File: src/rtl/series_ctrl_param.sv
// Control FSM for the iterative series evaluator: load x, MULT_STEPS multiplies and one accumulate per term.
// Strobes are Moore-decoded from state except abort, which kills strobes in the same cycle; no backpressure.
module series_ctrl_param #(
   parameter int                    MULT_STEPS  = 4,
   parameter int                    CNT_W       = 4,
   parameter logic [MULT_STEPS-1:0] SEL_PATTERN = 4'b1100,
   parameter int                    STEP_W      = 2
) (
   input  logic              clk,
   input  logic              rst,
   input  logic              start,
   input  logic [CNT_W-1:0]  n_terms,
   input  logic              alt_sign,
   input  logic              abort,
   output logic              ready,
   output logic              busy,
   output logic              done,
   output logic              ldx,
   output logic              initt,
   output logic              ldt,
   output logic              initr,
   output logic              ldr,
   output logic              sel,
   output logic              addci,
   output logic [CNT_W-1:0]  term_idx,
   output logic [STEP_W-1:0] step_idx
);

   typedef enum logic [2:0] {
      S_IDLE  = 3'd0,
      S_INIT  = 3'd1,
      S_LOAD  = 3'd2,
      S_MULT  = 3'd3,
      S_ACCUM = 3'd4,
      S_DONE  = 3'd5
   } state_t;

   localparam logic [STEP_W-1:0] LAST_STEP = STEP_W'(MULT_STEPS - 1);

   state_t              state_q, state_d;
   logic [CNT_W-1:0]    n_q, n_d;
   logic                alt_q, alt_d;
   logic                sign_q, sign_d;
   logic [CNT_W-1:0]    term_q, term_d;
   logic [STEP_W-1:0]   step_q, step_d;

   always_ff @(posedge clk) begin
      if (rst) begin
         state_q <= S_IDLE;
         n_q     <= '0;
         alt_q   <= 1'b0;
         sign_q  <= 1'b1;
         term_q  <= '0;
         step_q  <= '0;
      end else begin
         state_q <= state_d;
         n_q     <= n_d;
         alt_q   <= alt_d;
         sign_q  <= sign_d;
         term_q  <= term_d;
         step_q  <= step_d;
      end
   end

   always_comb begin
      state_d = state_q;
      n_d     = n_q;
      alt_d   = alt_q;
      sign_d  = sign_q;
      term_d  = term_q;
      step_d  = step_q;
      ready   = 1'b0;
      done    = 1'b0;
      ldx     = 1'b0;
      initt   = 1'b0;
      ldt     = 1'b0;
      initr   = 1'b0;
      ldr     = 1'b0;
      sel     = 1'b0;

      case (state_q)
         S_IDLE: begin
            ready = 1'b1;
            if (start && !abort) begin
               n_d     = n_terms;
               alt_d   = alt_sign;
               state_d = S_INIT;
            end
         end
         S_INIT: begin
            initt  = 1'b1;
            initr  = 1'b1;
            term_d = '0;
            step_d = '0;
            sign_d = 1'b1;
            if (!start) begin
               state_d = (n_q == '0) ? S_DONE : S_LOAD;
            end
         end
         S_LOAD: begin
            ldx     = 1'b1;
            state_d = S_MULT;
         end
         S_MULT: begin
            ldt = 1'b1;
            sel = SEL_PATTERN[step_q];
            if (step_q == LAST_STEP) begin
               step_d  = '0;
               state_d = S_ACCUM;
            end else begin
               step_d = step_q + STEP_W'(1);
            end
         end
         S_ACCUM: begin
            ldr = 1'b1;
            if (alt_q) begin
               sign_d = ~sign_q;
            end
            // n_q is non-zero here: empty runs bypass LOAD/MULT/ACCUM from INIT
            if (term_q == n_q - CNT_W'(1)) begin
               state_d = S_DONE;
            end else begin
               term_d  = term_q + CNT_W'(1);
               state_d = S_MULT;
            end
         end
         S_DONE: begin
            done    = 1'b1;
            state_d = S_IDLE;
         end
         default: begin
            state_d = S_IDLE;
         end
      endcase

      if (abort && (state_q != S_IDLE)) begin
         ldx     = 1'b0;
         initt   = 1'b0;
         ldt     = 1'b0;
         initr   = 1'b0;
         ldr     = 1'b0;
         done    = 1'b0;
         state_d = S_IDLE;
         term_d  = '0;
         step_d  = '0;
         sign_d  = 1'b1;
      end
   end

   assign busy     = (state_q != S_IDLE);
   assign addci    = sign_q;
   assign term_idx = term_q;
   assign step_idx = step_q;

endmodule
File: config.mk
export PLATFORM = ihp-sg13g2
export DESIGN_NAME = series_ctrl_param
export DESIGN_NICKNAME = d
export VERILOG_FILES = /design/src/rtl/series_ctrl_param.sv
export SDC_FILE = /design/constraint.sdc
export NUM_CORES = 1
export LEC_CHECK = 0
export BUFFER_PORTS_ARGS = -buffer_cell sg13g2_buf_2
export CAP_MARGIN = 20
export CELL_PAD_IN_SITES_DETAIL_PLACEMENT = 1
export CELL_PAD_IN_SITES_GLOBAL_PLACEMENT = 1
export CORE_UTILIZATION = 44
export CTS_BUF_LIST = sg13g2_buf_4
export DETAILED_ROUTE_END_ITERATION = 8
export GPL_ROUTABILITY_DRIVEN = 0
export GPL_TIMING_DRIVEN = 0
export PLACE_DENSITY = 0.93
export REMOVE_ABC_BUFFERS = 1
export SLEW_MARGIN = 20
export SYNTH_ARGS = -nofsm -noshare
export SYNTH_HDL_FRONTEND = slang
export SYNTH_SLANG_ARGS = --single-unit
File: constraint.sdc
create_clock -name clk -period 1.12 [get_ports clk]
set_input_delay 0.336 -clock clk [delete_from_list [all_inputs] [get_ports clk]]
set_output_delay 0.336 -clock clk [all_outputs]
set_load 0.005 [all_outputs]
Word level (Yosys, flattened, before mapping):

Index checks and enable logic that the tools add are counted.

* register bits: 15
* latch bits: 0
* bits in writable memories: 0
* ROM bits: 0
* bits of input ports: 9
* output and inout port bits: 16
* logic and storage cells: 62
* memories kept: 0

* $add $sub $neg: 3
* multiply operators: 0
* divide/modulo/power cells: 0
* $lt $le $gt $ge: 1
* equality and inequality tests: 12
* shift operators: 0
* mux-type cells: 26
* bitwise logic cells: 1
* reductions and logical operators: 13

Operators by type and width (number)
* $mux 3: 5
* $pmux 3 s5: 1
* $mux 1: 14
* $ne 2x2->1 const B: 5
* $pmux 4 s2: 1
* $eq 3x2->1 const B: 2
* $eq 3x3->1 const B: 2
* $reduce_and 2->1: 3
* $add 4x1->4 const B: 1
* $eq 4x4->1: 1
* $logic_not 4->1: 1
* $mux 4: 1
* $pmux 2 s2: 1
* $reduce_bool 2->1: 2
* $sub 4x1->4 const B: 1
* $eq 3x1->1 const B: 1
* $logic_not 3->1: 1
* $lt 2x3->1 const B: 1
* $reduce_and 3->1: 1
* $reduce_bool 3->1: 1
* $add 2x1->2 const B: 1
* $bmux 1 s2: 1
* $eq 2x2->1 const B: 1
* $logic_and 1x1->1: 2
* other kinds (5): 5

Longest topological paths before layout:

* depth after elaboration: 4
* gate-level depth with buffers: 8
* gate-level depth less buffers: 5

Worst setup path after synthesis:

No wires, ideal clock.

* path kind: reg-to-reg
* start: register term_q[0], in the netlist term_idx[0]
* end: register term_q[0], in the netlist term_idx[0]
* library setup time: 124 ps
* data arrival time: 928 ps
* required time: 996 ps
* slack: 68 ps
* cell stages (with the launch flop): 6
* buffers on the path: 0
* clock period less this slack: 1052 ps
* cell sequence: dfrbpq_1 nor2b_1 a221oi_1 nor3_2 mux2_1 a21oi_1

* longest elaborated chain between the ends: 3
* elaborated cells between the ends (all ways): 6
* those cells by class: add/sub (1); eq/ne (2); mux (2); reduce/logical (1)

Ends and longest elaborated chain
* start, declared: line 44 `logic [CNT_W-1:0] term_q, term_d;`
* start signal, assigned: line 60 `term_q <= term_d;`
* $add 4x1->4 or $eq 4x4->1 (tied branches): line 123, 120
* $mux 4 or $ne 2x2->1 (tied branches)
* $pmux 4 s2 or $reduce_and 2->1 (tied branches)

Parallel ways exist; a longest one is shown, timed or not. The select of a mux whose other input is x is not followed.
A chain may end at the register's enable or synchronous reset.

Worst setup path in the final report:

* start: register state_q[2]
* end: register term_q[2], in the netlist term_idx[2]

* longest elaborated chain between the ends: 3
* elaborated cells between the ends (all ways): 9
* those cells by class: eq/ne (3); mux (1); reduce/logical (5)

Ends and longest elaborated chain
* start, declared: line 40 `state_t state_q, state_d;`
* start signal, assigned: line 56 `state_q <= state_d;`
* $eq 3x3->1, or another cell as far along: line 81 `case (state_q)`
* $ne 2x2->1 (no source line), or another cell as far along
* $reduce_and 2->1 (no source line) or $reduce_or 2->1 (tied branches)

Parallel ways exist; a longest one is shown, timed or not.

==> results.yml <==
floorplan:
  tap_cells: 0
  coreArea_mm2: 0.00426
  pin_count: 25
  rows: 17
  die_area_mm2: 0.0104
  die_y_um: 102
  start_util: 0.463
  chipWidth_um: 102
critical_path:
  crit_buf_inv: 2
  start_kind: "flop"
  cpMostUsedCell: "buf_8"
  crit_path_cell_trace: "buf_8, buf_8, or3_2, a21oi_2, nand4_1, o21ai_1, a21o_1"
  cp_max_fo: 7
  crit_arrival_ns: 1.40
  worstSetupPathType: "flop to flop"
  crit_required_ns: 1.19
  critPathTopFamily: "simple AND/OR/NAND/NOR gates"
  r2r_setup_slack_ns: -0.21
  cp_slowest_cell: "nand4_1"
  crit_path_end_kind: "flop"
  cp_slowest_stage_delay_ns: 0.26
yosys:
  synth_cells: 134
  yosysWarnings: 1
  yosys_register_bits: 15
  synth_common_cells: "dfrbpq_1, nor2_1, a21oi_1"
  synth_most_common_cell: "dfrbpq_1"
  synth.top_cell.area_share: 0.373
  synthFlopType: "dfrbpq_1"
  synth_area_mm2: 0.00197
  synth_cell_types: 32
  synth_seq_area_share: 0.373
  ys_top_cells_by_area: "dfrbpq_1, mux2_1, a21oi_1, nor2_1, nor2b_1"
  synth.avg_cell_area_um2: 14.7
  synth_area_leader_cell: "dfrbpq_1"
placement:
  port_buffers: 24
  place_hpwl_um: 3410
  place_area_mm2: 0.00224
clock_tree:
  clkTransAtPathRegs_ns: 0.04
  htreeDepth: 2
  tritoncts: "done"
  cts_max_path_buffers: 2
  cts.sinks: 15
  root_buffer: "buf_4"
  clk_latency_ns: 0.19
  numCtsBuffers: 5
pwr:
  p_seq_frac: 0.445
  sw_frac_of_total: 0.295
  internal_power_mw: 1.30
  clkPwrFrac: 0.172
  peakVddDrop_mv: 3.40
  leakage_nw: 83.0
  switching_power_mw: 0.547
  powerDensity_mw_per_mm2: 661
  comb_power_share: 0.383
run:
  cap_viol_max_count: 0
run_status:
  status: "complete, but fails checks"
  violations: "setup timing"
timing:
  timing.fmax_mhz: 753
  skew_ns: 0.00735
  setup_ws_ns: -0.208
  setup_viol_count_final: 16
  report.final.slew_viol_count: 0
  drv_fanout: 0
  worst_slew_pin_slew_ns: 0.264
  slew_headroom: 0.895
  finalCritPeriodShare: 1.19
  hold_ws_ns: 0.385
  rsz0062_at_grt: "yes"
  finalHoldViolations: 0
  period_minus_slack_ns: 1.33
layout:
  regArea_um2: 748
  multiInputGateArea_mm2: 0.00118
  drive_above_1_share: 0.362
  antenna_cells: 0
  postLayoutCoreUtil: 0.658
  layout.cell_area.non_filler_mm2: 0.00280
  num-nets-final: 220
  syn_to_final_growth_pct: 42.0
  fillCellCount: 307
global_route:
  track_usage: 0.0725
  first_global_vias: 1250
  grt_start_max_net_pins: 9
  antenna_found_initial: 0
  overflow: 0
  grt_first_pass_wirelength_um: 8370
drt:
  dr_total_vias: 1326
  wirelength_um: 6680
  post_drt_wl_per_cell_um: 31.8
  route.antenna.remaining_nets: 0
  first_pass_iters: 4
  vias_per_cell: 6.31
  first_iter_violations: 224
  routed-wl-metal4_um: 459
  drcViolationCount: 0
  wl_metal3_um: 2560
  drt-metal2-wl_um: 3670
hold_path:
  min_path_type: "flop to flop"
## logic make-up after synthesis
group                  count (synthesis)  share of synthesized area
AND/OR/NAND/NOR                       63                      0.290
AO/OA/AOI/OAI                         26                      0.136
flip-flops                            15                      0.373
buffers and inverters                 15                     0.0782
multiplexers                           9                     0.0828
XOR/XNOR                               5                     0.0368
other                                  1                    0.00368
## registers in the layout (all words and copies together), names as in the netlist
| name | flops |
|---|---|
| state_q | 3 |
| term_idx | 4 |
| n_q | 4 |
| step_idx | 2 |
| addci | 1 |
| alt_q | 1 |
## worst register-to-register path: stages, from the launching register on
cell and delay, ns:
dfrbpq_2 0.20, buf_8 0.08, buf_8 0.07, or3_2 0.20
a21oi_2 0.20, nand4_1 0.26, o21ai_1 0.09, a21o_1 0.09
## power by group through the flow
stage	Sequential [mW]	Clock, mW	Combinational, mW
floorplan	0.824	0	0.255
global placement	0.839	0	0.348
detailed placement	0.808	0	0.418
CTS	0.816	0.303	0.559
global route	0.827	0.351	0.758
finish	0.823	0.319	0.709
## routing by layer
metal	vias to the layer above	global-route usage	share of wire
Metal4	0	0	0.069
Metal5	-	0	0
Metal3	78	0.0983	0.38
Metal1	610	-	-
Metal2	638	0.207	0.55
## what timing repair did
item,4_1_cts,5_1_grt
hold buffers,0,0
pin swaps,15,14
resized for setup,28,22
setup buffers,17,18
hold endpoints to repair,0,0
endpoints found under the setup margin,22,24
## final cells by class
cell class | count | area share
Tie cell | 15 | 0.0389
Inverter | 7 | 0.0162
Clock buffer | 5 | 0.0259
Timing Repair Buffer | 64 | 0.230
Multi-Input combinational cell | 103 | 0.420
Sequential cell | 15 | 0.267
Clock inverter | 1 | 0.00194
## cells in the final DEF (no fill, tap or decap), types with 5 or more instances in the layout
master / instances
nand3_1: 6
o21ai_1: 6
a21oi_2: 5
a21oi_1: 8
dfrbpq_2: 7
inv_1: 6
buf_2: 28
nor2_1: 8
buf_8: 7
nor3_2: 6
nand2_1: 7
tiehi: 15
dfrbpq_1: 8
buf_1: 27
buf_4: 7
nor2_2: 6
mux2_1: 9
nor2b_2: 5
## final timing paths
kind	from	endpoint	depth (start not counted)
worst min-delay path	term_idx[3]	term_idx[3]	1
worst max-delay path	state_q[2]	term_idx[2]	7
worst max register to register	state_q[2]	term_idx[2]	7
worst min register to register	term_idx[3]	term_idx[3]	1
## through the flow
step                      power [mW]  setup slack (ns)  setup TNS, ns  instances
after floorplan                 1.08            0.0104              0        140
after detailed placement        1.23            -0.303          -3.41        172
final                           1.85            -0.208          -1.21        210
after global routing            1.94            -0.221          -2.12        210
after global placement          1.19           -0.0832         -0.727        164
after CTS                       1.68           -0.0894         -0.677        194
Note: power is estimated with default switching activity, not from simulation.
